$ cat src/rtl/hex_display_if.sv
// Bus between the register/debug side and the 7-segment driver.
// The master supplies the value and enable; the slave returns the pin drive.
interface hex_display_if;
    logic [15:0] data;
    logic        enable;
    logic [7:0]  seg;
    logic [3:0]  anode;

    modport master (output data, output enable, input seg, input anode);
    modport slave  (input data, input enable, output seg, output anode);
endinterface

$ cat src/rtl/hex_display.sv
// Four-digit time-multiplexed driver for a common-anode 7-segment display.
// Segment and anode outputs are active-low; enable blanks without pausing the scan.
module hex_display #(
    parameter int CLKS_PER_DIGIT = 4
) (
    input  logic          clk,
    input  logic          rst,
    hex_display_if.slave  bus
);

    localparam int DIV_W = (CLKS_PER_DIGIT > 1) ? $clog2(CLKS_PER_DIGIT) : 1;
    localparam logic [DIV_W-1:0] DIV_LAST = DIV_W'(CLKS_PER_DIGIT - 1);

    logic [DIV_W-1:0] div;
    logic [1:0]       idx;
    logic [3:0]       nibble;
    logic [7:0]       seg_drive;
    logic [3:0]       anode_drive;

    function automatic logic [7:0] hex_to_seg(input logic [3:0] value);
        logic [7:0] pattern;
        case (value)
            4'h0:    pattern = 8'hC0;
            4'h1:    pattern = 8'hF9;
            4'h2:    pattern = 8'hA4;
            4'h3:    pattern = 8'hB0;
            4'h4:    pattern = 8'h99;
            4'h5:    pattern = 8'h92;
            4'h6:    pattern = 8'h82;
            4'h7:    pattern = 8'hF8;
            4'h8:    pattern = 8'h80;
            4'h9:    pattern = 8'h90;
            4'hA:    pattern = 8'h88;
            4'hB:    pattern = 8'h83;
            4'hC:    pattern = 8'hC6;
            4'hD:    pattern = 8'hA1;
            4'hE:    pattern = 8'h86;
            default: pattern = 8'h8E;
        endcase
        return pattern;
    endfunction

    // Scan keeps running while blanked so re-enabling lands on the live digit.
    always_ff @(posedge clk or posedge rst) begin
        if (rst) begin
            div <= '0;
            idx <= '0;
        end else if (div == DIV_LAST) begin
            div <= '0;
            idx <= idx + 2'd1;
        end else begin
            div <= div + DIV_W'(1);
        end
    end

    always_comb begin
        nibble = bus.data[3:0];
        case (idx)
            2'd0:    nibble = bus.data[3:0];
            2'd1:    nibble = bus.data[7:4];
            2'd2:    nibble = bus.data[11:8];
            default: nibble = bus.data[15:12];
        endcase
    end

    always_comb begin
        seg_drive   = 8'hFF;
        anode_drive = 4'b1111;
        if (bus.enable) begin
            seg_drive   = hex_to_seg(nibble);
            anode_drive = ~(4'b0001 << idx);
        end
    end

    assign bus.seg   = seg_drive;
    assign bus.anode = anode_drive;

endmodule

$ cat src/flat_wrapper.sv
// flat-port wrapper written by rule: the top's interface ports become plain ports
module hex_display_flat 
#(
    parameter int CLKS_PER_DIGIT = 4
)
  (clk, rst, bus_data, bus_enable, bus_seg, bus_anode);
  hex_display_if bus_i ();
  input  logic clk;
  input  logic rst;
  input wire logic [$bits(bus_i.data)-1:0] bus_data;
  input wire logic [$bits(bus_i.enable)-1:0] bus_enable;
  output wire logic [$bits(bus_i.seg)-1:0] bus_seg;
  output wire logic [$bits(bus_i.anode)-1:0] bus_anode;
  assign bus_i.data = bus_data;
  assign bus_i.enable = bus_enable;
  assign bus_seg = bus_i.seg;
  assign bus_anode = bus_i.anode;
  hex_display #(.CLKS_PER_DIGIT(CLKS_PER_DIGIT)) u_core (.clk(clk), .rst(rst), .bus(bus_i));
endmodule
$ cat config.mk
export PLATFORM = asap7
export DESIGN_NAME = hex_display_flat
export DESIGN_NICKNAME = d
export VERILOG_FILES = /design/src/rtl/hex_display_if.sv /design/src/rtl/hex_display.sv /design/src/flat_wrapper.sv
export SDC_FILE = /design/constraint.sdc
export NUM_CORES = 1
export LEC_CHECK = 0
export BUFFER_PORTS_ARGS = -buffer_cell BUFx2_ASAP7_75t_R
export CAP_MARGIN = 15
export CORE_AREA = 1 1 5.8 6
export CORNER = TC
export CTS_CLUSTER_SIZE = 10
export DETAILED_ROUTE_END_ITERATION = 12
export DIE_AREA = 0 0 6.8 7
export PLACE_DENSITY = 0.77
export RECOVER_POWER = 25
export SYNTH_ARGS = -nofsm -noshare
export SYNTH_HDL_FRONTEND = slang
export SYNTH_SLANG_ARGS = --single-unit
$ cat constraint.sdc
# times in ps, capacitances in fF
create_clock -name clk -period 381 [get_ports clk]
set_input_delay 57.15 -clock clk [delete_from_list [all_inputs] [get_ports clk]]
set_output_delay 57.15 -clock clk [all_outputs]
set_load 2 [all_outputs]
==> run_results.csv, run 1 <==
group,metric,value,unit
synth,synth_compound_area_share,46.0,%
worst_setup_path,cp_data_arrival_time,316,ps
worst_setup_path,r2r_slack,187,ps
final_layout,final_cell_mix,"31 x BUFx2, 11 x AND2x2, 6 x INVx1, 6 x AO211x2, 6 x AO221x1",
synth,seq_area_frac_synth,14.1,%
sta,period_share,97.9,%
global_routing,track_usage,5.73,%
die,die_w,6.80,um
sta,hold_violations,0,
die,row_count,18,
worst_setup_path,cp.required,324,ps
synth,yosys.area_share.simple,27.1,%
worst_setup_path,cp-end-kind,"primary output",
sta,slew_headroom,77.4,%
sta,fin_worst_skew,0.823,ps
final_layout,fill_cells,142,
clock_tree,cts_inserted_buffers,3,
final_layout,num_antenna_cells,0,
drt,dr.first_iter.drc_count,21,
flow_run,max-cap-violations,0,
drt,routedWlPerCell,1.39,um
die,initial_core_util,46.7,%
synth,syn-cell-area,10.8,um2
synth,synth_top_area_share,14.1,%
clock_tree,clkSinkCount,4,
sta,period_needed,373,ps
drt,drt_first_pass_iters,2,
final_layout,syn2layout_area_growth,34.6,%
sta,max_clock_freq,2680,MHz
final_layout,layout_commonest_cell,"BUFx2",
synth,synth_top_cell_by_area,"DFFASRHQNx1",
synth,synth_xor_area_share,4.47,%
worst_setup_path,crit_type,"reg -> out",
sta,setup_tns,0,ps
worst_setup_path,reg2reg_depth,3,
clock_tree,cts_root_buf,"BUFx2",
global_routing,grt_max_degree,14,
clock_tree,h-tree-depth,1,
drt,detail_route.drc_violations,0,
power,peakVddDrop,0.639,mV
worst_setup_path,rr_startpoint,"u_core.idx[0]",
run_status,status,"finished, final reports clean",
drt,dr_total_vias,913,
power,total_power,42.1,uW
synth,syn_area_per_cell,0.128,um2
synth,synth_adder_area_share,1.22,%
worst_setup_path,critPathLaunchType,"register",
synth,syn-instance-count,84,
synth,synth-seq-cells,4,
synth,synth_comb_area_leader,"compound AO/OA/AOI/OAI gates",
drt,avgViaCountPerCell,5.82,
global_routing,overflow,0,
clock_tree,cts_hold_buf,0,
clock_tree,cts_tree,"built",
power,power-per-cell-area,2900,nW/um2
clock_tree,path_clk_slew,9,ps
drt,ant_nets,0,
drt,routed_wl,219,um
place,place_congestion,0.498,
power,p_leak,11.2,nW
place,dpl.hpwl,188,um
synth,ys_top_cells_by_area,"DFFASRHQNx1 14%, AO211x2 13%, AND2x2 8.9%, AO221x1 8.1%, AOI211x1 8.1%",
sta,tightest_slew,72.3,ps
clock_tree,clock_latency,34,ps
final_layout,post_route_cells_drive_above_1_share,56.2,%
die,die_area,47.6,um2
synth,ys_warn_count,1,
sta,setup_viol,0,
worst_setup_path,timing.rr.end,"u_core.idx[1]",
sta,maxSlewViolCount,0,
die,design.core.area,23.1,um2
synth,ys_types,28,
clock_tree,clockBufferDepth,2,
worst_setup_path,path_max_fanout,5,
global_routing,grt_pass1_wl,363,um
die,die-height,7,um
global_routing,first_global_vias,912,
place,port-buffer-count,29,
final_layout,fin_nets,142,
hold_path,hp-class,"in -> async",
die,ios,31,
sta,rsz0062_at_grt,"no",
-- metrics by stage --
step	hold slack, ps	util [%]	area (um2)	instances	worst slack [ps]
after floorplan	44.6	-	10.9	88	65.1
after global placement	56.0	60.1	13.9	151	36.0
after detailed placement	56.8	60.1	13.9	151	30.0
after CTS	26.7	61.5	14.2	155	7.41
after global routing	26.8	62.8	14.5	157	0.561
final	26.3	62.8	14.5	157	7.85
-- routing by layer --
layer	wire length (um)	part of all wire, %	GRT usage (%)
M4	21	9.6	2.60
M6	0	0	0
M3	109	50	12.1
M7	0	0	0
M2	76	35	10.8
M5	11	5.0	2.39
-- critical path, cell delays in order (launching register included) --
cell and delay, ps:
DFFASRHQNx1 78, BUFx3 32, AND2x2 23, AO211x2 29, OA211x2 42, AND3x1 19, OR4x1 36, BUFx3 21
-- cell families after synthesis --
| group | count (synthesis) |
|---|---|
| AOI/OAI and AO/OA | 32 |
| and+or+nand+nor | 32 |
| buffers and inverters | 11 |
| DFF | 4 |
| xor gates and xnor gates | 3 |
| adders and majority gates | 1 |
| other | 1 |
-- sequential cells by signal (all words and copies together), names as in the netlist --
register	count
u_core.idx	2
u_core.div	2
-- power by group --
part	total, mW	leakage [nW]	switching, mW	internal, mW
combinational	0.0212	10.3	0.0101	0.0111
clock	0.0127	0.205	0.00481	0.00790
sequential	0.00814	0.653	0	0.00814
-- synth_stat cells --
cell type    number
AND2x2           11
AO211x2           6
AO221x1           6
INVx1             6
AOI211x1          5
OA211x2           5
OR3x1             5
DFFASRHQNx1       4
NAND2x1           4
OAI21x1           4
AND3x1            3
AO21x1            3
AND4x1            2
BUFx2             2
NOR2x1            2
OR2x2             2
OR4x1             2
XNOR2x2           2
AND2x4            1
AOI21x1           1
BUFx4f            1
BUFx6f            1
INVx2             1
MAJx2             1
OA221x2           1
OAI22x1           1
TIEHIx1           1
XOR2x2            1
-- cell type report --
cell class	count	area (um2)	area share, %
Inverter	7	0.335	2.31
Tie cell	5	0.219	1.51
Timing Repair Buffer	34	2.68	18.5
Multi-Input combinational cell	68	8.49	58.5
Clock buffer	3	0.219	1.51
Sequential cell	4	1.52	10.5
Tap cell	36	1.05	7.24
-- worst max path at each step --
stage / startpoint / end / slack (ps)
6_report: u_core.idx[0] / bus_seg[0] / 8
2_1_floorplan: u_core.idx[0] / bus_seg[3] / 65
3_5_place_dp: u_core.idx[0] / bus_seg[0] / 30
3_3_place_gp: u_core.idx[0] / bus_seg[0] / 36
5_1_grt: u_core.idx[0] / bus_seg[0] / 0.6
4_1_cts: u_core.idx[0] / bus_seg[2] / 7
-- timing repair --
action / 4_1_cts / 5_1_grt
endpoints found under the setup margin: 4 / 2
pin swaps: 0 / 1
resized for setup: 1 / 2
setup buffers: 1 / 2
Note: power is estimated with default switching activity, not from simulation.
==> run 2, diff against run 1 <==
==> constraint.sdc (replaced) <==
# times in ps, capacitances in fF
create_clock -name clk -period 370 [get_ports clk]
set_input_delay 55.5 -clock clk [delete_from_list [all_inputs] [get_ports clk]]
set_output_delay 55.5 -clock clk [all_outputs]
set_load 2 [all_outputs]
==> run_results.csv, run 2 (same netlist as run 1, synthesis figures left out) <==
group,metric,value,unit
drt,ant_nets,0,
die,die-height,7,um
worst_setup_path,path_max_fanout,7,
sta,slew_headroom,80.8,%
worst_setup_path,path_buf_inv,3,
clock_tree,clockBufferDepth,2,
clock_tree,path_clk_slew,10,ps
place,placed_cells,151,
clock_tree,cts_root_buf,"BUFx2",
power,p_sw_share,35.9,%
final_layout,syn2layout_area_growth,40.3,%
global_routing,first_global_vias,939,
power,total_power,44.5,uW
power,intPower,28.5,uW
drt,routed_wl,238,um
worst_setup_path,cp_common_cell,"BUFx3",
power,power-per-cell-area,2940,nW/um2
sta,tightest_slew,61.3,ps
sta,hold_violations,0,
final_layout,fin_nets,145,
drt,detail_route.drc_violations,0,
worst_setup_path,crit_family,"simple AND/OR/NAND/NOR gates",
final_layout,final_cell_mix,"30 x BUFx2, 10 x AND2x2, 8 x BUFx3, 6 x AO211x2, 6 x AO221x1",
power,comb_power_share,50.9,%
worst_setup_path,crit_type,"reg -> out",
power,clkPwrFrac,30.2,%
run_status,status,"finished, final reports clean",
power,switchingPower,16.0,uW
die,ios,31,
sta,period_needed,365,ps
final_layout,reg_top3,"u_core.div x2, u_core.idx x2",
worst_setup_path,cp_data_arrival_time,310,ps
place,place_congestion,0.494,
worst_setup_path,cp_slowest_cell,"DFFASRHQNx1",
sta,period_share,98.7,%
drt,dr_total_vias,950,
final_layout,fill_cells,131,
die,die_w,6.80,um
sta,maxSlewViolCount,0,
clock_tree,clkSinkCount,4,
power,peakVddDrop,1.01,mV
clock_tree,clock_latency,35,ps
global_routing,grt_pass1_wl,388,um
global_routing,grt_max_degree,14,
drt,drt_first_pass_iters,4,
clock_tree,h-tree-depth,1,
final_layout,layout_commonest_cell,"BUFx2",
place,port-buffer-count,29,
die,initial_core_util,46.7,%
global_routing,overflow,0,
final_layout,num_antenna_cells,0,
sta,max_clock_freq,2740,MHz
die,die_area,47.6,um2
die,row_count,18,
worst_setup_path,crit_chain,"BUFx6f -> BUFx3 -> AND2x4 -> AO211x2 -> OA211x2 -> AND3x1 -> OR4x1 -> BUFx3",
worst_setup_path,cp-end-kind,"primary output",
drt,dr.first_iter.drc_count,30,
worst_setup_path,critPathMaxStageDelay,59,ps
sta,setup_viol,0,
global_routing,track_usage,6.34,%
sta,fin_worst_skew,1.22,ps
place,dpl.hpwl,191,um
final_layout,final_cell_count_no_fill,160,
hold_path,hp-class,"in -> async",
sta,rsz0062_at_grt,"yes",
drt,avgViaCountPerCell,5.94,
power,p_leak,12.5,nW
worst_setup_path,cp.required,315,ps
die,design.core.area,23.1,um2
power,p_seq_share,18.9,%
final_layout,post_route_cells_drive_above_1_share,59.7,%
worst_setup_path,critPathLaunchType,"register",
clock_tree,cts_tree,"built",
flow_run,max-cap-violations,0,
drt,routedWlPerCell,1.49,um
clock_tree,cts_inserted_buffers,3,
[run 2: what timing repair did]
action	CTS	global route
setup endpoints to repair	6	3
hold buffers	0	0
setup buffers	2	4
gates resized for setup	2	9
pin swaps	0	7
[run 2: stage by stage]
step	hold WS [ps]	setup WS [ps]	area (um2)	utilization, %	TNS (ps)
after floorplan	43.0	55.8	10.9	-	0
after global placement	54.9	26.5	13.9	60.1	0
after detailed placement	56.1	21.9	13.9	60.1	0
after global routing	23.8	-3.39	15.1	65.5	-7.19
final	24.5	4.96	15.1	65.5	0
after CTS	25.6	6.64	14.4	62.4	0
[run 2: path summary, 6_finish.rpt]
| path | slack (ps) | endpoint | startpoint | depth (start not counted) |
|---|---|---|---|---|
| worst max register to register | 161 | u_core.idx[1] | u_core.idx[0] | 5 |
| worst max-delay path | 5 | bus_seg[0] | u_core.idx[0] | 8 |
| worst min-delay path | 24 | u_core.div[0] | rst | 2 |
| worst min register to register | 59 | u_core.div[0] | u_core.div[0] | 0 |
| min in group clk | 59 | u_core.div[0] | u_core.div[0] | 0 |
| max in group asynchronous | 333 | u_core.div[1] | rst | 2 |
[run 2: cell type report]
cell class,count,area [um2],area share (%)
clock buffers,3,0.219,1.45
flip-flops and latches,4,1.52,10.0
repair buffers,37,3.08,20.3
tie cells,5,0.219,1.45
multi-input cells,68,8.66,57.3
inverters,7,0.379,2.51
well taps,36,1.05,6.94
[run 2: layer usage]
layer	track usage [%]	vias up	share of wire [%]	wire, um
M1	-	395	-	-
M2	11.6	463	29	70
M3	12.6	73	50	120
M4	3.43	19	13	32
M5	3.55	0	5.9	14
M6	0	0	0	0
M7	0	-	0	0
[run 2: power by group through the flow]
stage	combinational, mW	clock [mW]	sequential (mW)
after floorplan	0.0149	0	0.00850
after global placement	0.0217	0	0.00850
after detailed placement	0.0218	0	0.00850
after CTS	0.0218	0.0133	0.00838
after global routing	0.0237	0.0145	0.00837
final	0.0226	0.0134	0.00838
==> run 3, diff against run 2 <==
--- a/config.mk
+++ b/config.mk
@@ -12,7 +12,7 @@
 export CTS_CLUSTER_SIZE = 10
 export DETAILED_ROUTE_END_ITERATION = 12
 export DIE_AREA = 0 0 6.8 7
-export PLACE_DENSITY = 0.77
+export PLACE_DENSITY_LB_ADDON = 0.3
 export RECOVER_POWER = 25
 export SYNTH_ARGS = -nofsm -noshare
 export SYNTH_HDL_FRONTEND = slang
==> run_results.csv, run 3 (same netlist as run 1, synthesis figures left out) <==
group,metric,value,unit
run_status,status,"finished, violations left",
run_status,violations,"setup timing",
sta,rsz0062_at_grt,"yes",
final_layout,fin_area,15.3,um2
power,peakVddDrop,0.861,mV
sta,maxSlewViolCount,0,
worst_setup_path,crit_family,"flip-flops",
die,design.core.area,23.1,um2
place,place_congestion,0.490,
drt,avgViaCountPerCell,6.45,
worst_setup_path,cp_data_arrival_time,318,ps
clock_tree,clock_latency,35,ps
sta,hold_violations,0,
worst_setup_path,critPathLaunchType,"register",
final_layout,final_cell_mix,"31 x BUFx2, 11 x BUFx3, 9 x AND2x2",
flow_run,max-cap-violations,0,
power,power-per-cell-area,2920,nW/um2
drt,routedWlPerCell,1.49,um
final_layout,final_cell_count_no_fill,164,
sta,tightest_slew,73.3,ps
place,dpl.hpwl,196,um
clock_tree,path_clk_slew,11,ps
worst_setup_path,cp.required,315,ps
clock_tree,clkSinkCount,4,
worst_setup_path,timing.rr.end,"u_core.idx[1]",
final_layout,seqCellArea,1.52,um2
final_layout,fill_cells,114,
die,die_w,6.80,um
sta,period_share,101,%
place,dpl_cell_area,13.9,um2
worst_setup_path,path_buf_inv,2,
global_routing,grt_pass1_wl,388,um
worst_setup_path,rr_startpoint,"u_core.idx[0]",
worst_setup_path,path_max_fanout,6,
worst_setup_path,critPathMaxStageDelay,73,ps
worst_setup_path,crit_chain,"BUFx6f -> AND2x4 -> AOI211x1 -> NOR2x1 -> MAJx2 -> AO221x1 -> BUFx3",
global_routing,track_usage,6.20,%
final_layout,multi_input_area,8.66,um2
worst_setup_path,crit_type,"reg -> out",
worst_setup_path,crit_cells,7,
clock_tree,cts_inserted_buffers,3,
drt,routed_wl,244,um
final_layout,reg_top3,"u_core.div x2, u_core.idx x2",
global_routing,grt_max_degree,14,
final_layout,post_route_cells_drive_above_1_share,59.4,%
final_layout,num_antenna_cells,0,
die,ios,31,
sta,period_needed,373,ps
sta,fin_worst_skew,1.67,ps
sta,setup_viol,5,
sta,fin_ws,-3.46,ps
power,p_leak,12.7,nW
global_routing,overflow,0,
clock_tree,cts_tree,"built",
final_layout,syn2layout_area_growth,41.9,%
drt,drt_first_pass_iters,2,
worst_setup_path,reg2reg_depth,4,
worst_setup_path,cp-end-kind,"primary output",
drt,ant_nets,0,
final_layout,fin_nets,149,
place,port-buffer-count,29,
clock_tree,h-tree-depth,1,
final_layout,layout_commonest_cell,"BUFx2",
sta,slew_headroom,77.1,%
die,row_count,18,
die,die-height,7,um
drt,dr_total_vias,1058,
worst_setup_path,cp_slowest_cell,"DFFASRHQNx1",
hold_path,hp-class,"in -> async",
place,placed_cells,151,
clock_tree,cts_hold_buf,0,
sta,max_clock_freq,2680,MHz
drt,dr.first_iter.drc_count,33,
die,initial_core_util,46.7,%
clock_tree,clockBufferDepth,2,
global_routing,first_global_vias,997,
die,die_area,47.6,um2
drt,detail_route.drc_violations,0,
clock_tree,cts_root_buf,"BUFx2",
worst_setup_path,r2r_slack,153,ps
sta,timing.hold.ws,24.6,ps
==> run 3: final cells by class <==
cell class,instances,share of cell area [%]
sequential,4,9.91
multi-input combinational,68,56.6
clock buffer,3,1.43
timing repair buffer,41,21.5
tap,36,6.86
tie,5,1.43
inverter,7,2.19
==> run 3: timing repair <==
action / in CTS / in global routing
resized for setup: 2 / 6
gates cloned: 0 / 1
setup endpoints to repair: 4 / 5
endpoints found under the hold margin: 0 / 0
pin swaps: 1 / 7
setup buffers: 2 / 7
==> run 3: worst max-delay path by stage <==
stage | startpoint | to | slack (ps)
after global routing | u_core.idx[0] | bus_seg[5] | -10
final | u_core.idx[0] | bus_seg[5] | -3
after floorplan | u_core.idx[0] | bus_seg[3] | 56
after detailed placement | u_core.idx[0] | bus_seg[5] | 31
after CTS | u_core.idx[0] | bus_seg[5] | 0.2
after global placement | u_core.idx[0] | bus_seg[3] | 37
==> run 3: metal layers <==
layer	wire (um)	global-route usage, %	vias to the layer above
M5	13	3.19	2
M7	0	0	-
M1	-	-	403
M4	27	2.69	18
M3	126	12.4	75
M2	77	11.8	560
M6	0	0.437	0
==> run 3: stage by stage <==
step,worst slack [ps],util (%),TNS (ps),power (mW)
3_5_place_dp,31.0,60.1,0,0.0304
6_report,-3.46,66.2,-12.4,0.0447
5_1_grt,-10.3,66.2,-49.0,0.0463
2_1_floorplan,55.8,-,0,0.0234
4_1_cts,0.207,62.1,0,0.0437
3_3_place_gp,37.1,60.1,0,0.0302
==> run 3: worst reg2reg max path: stages (launching register included) <==
cell         delay (ps)
DFFASRHQNx1          73
BUFx2                38
BUFx3                24
OR3x1                33
XNOR2x2              30
==> run 3: power breakdown <==
group / switching, mW / internal [mW]
sequential: 0 / 0.00838
combinational: 0.0107 / 0.0121
clock: 0.00538 / 0.00815
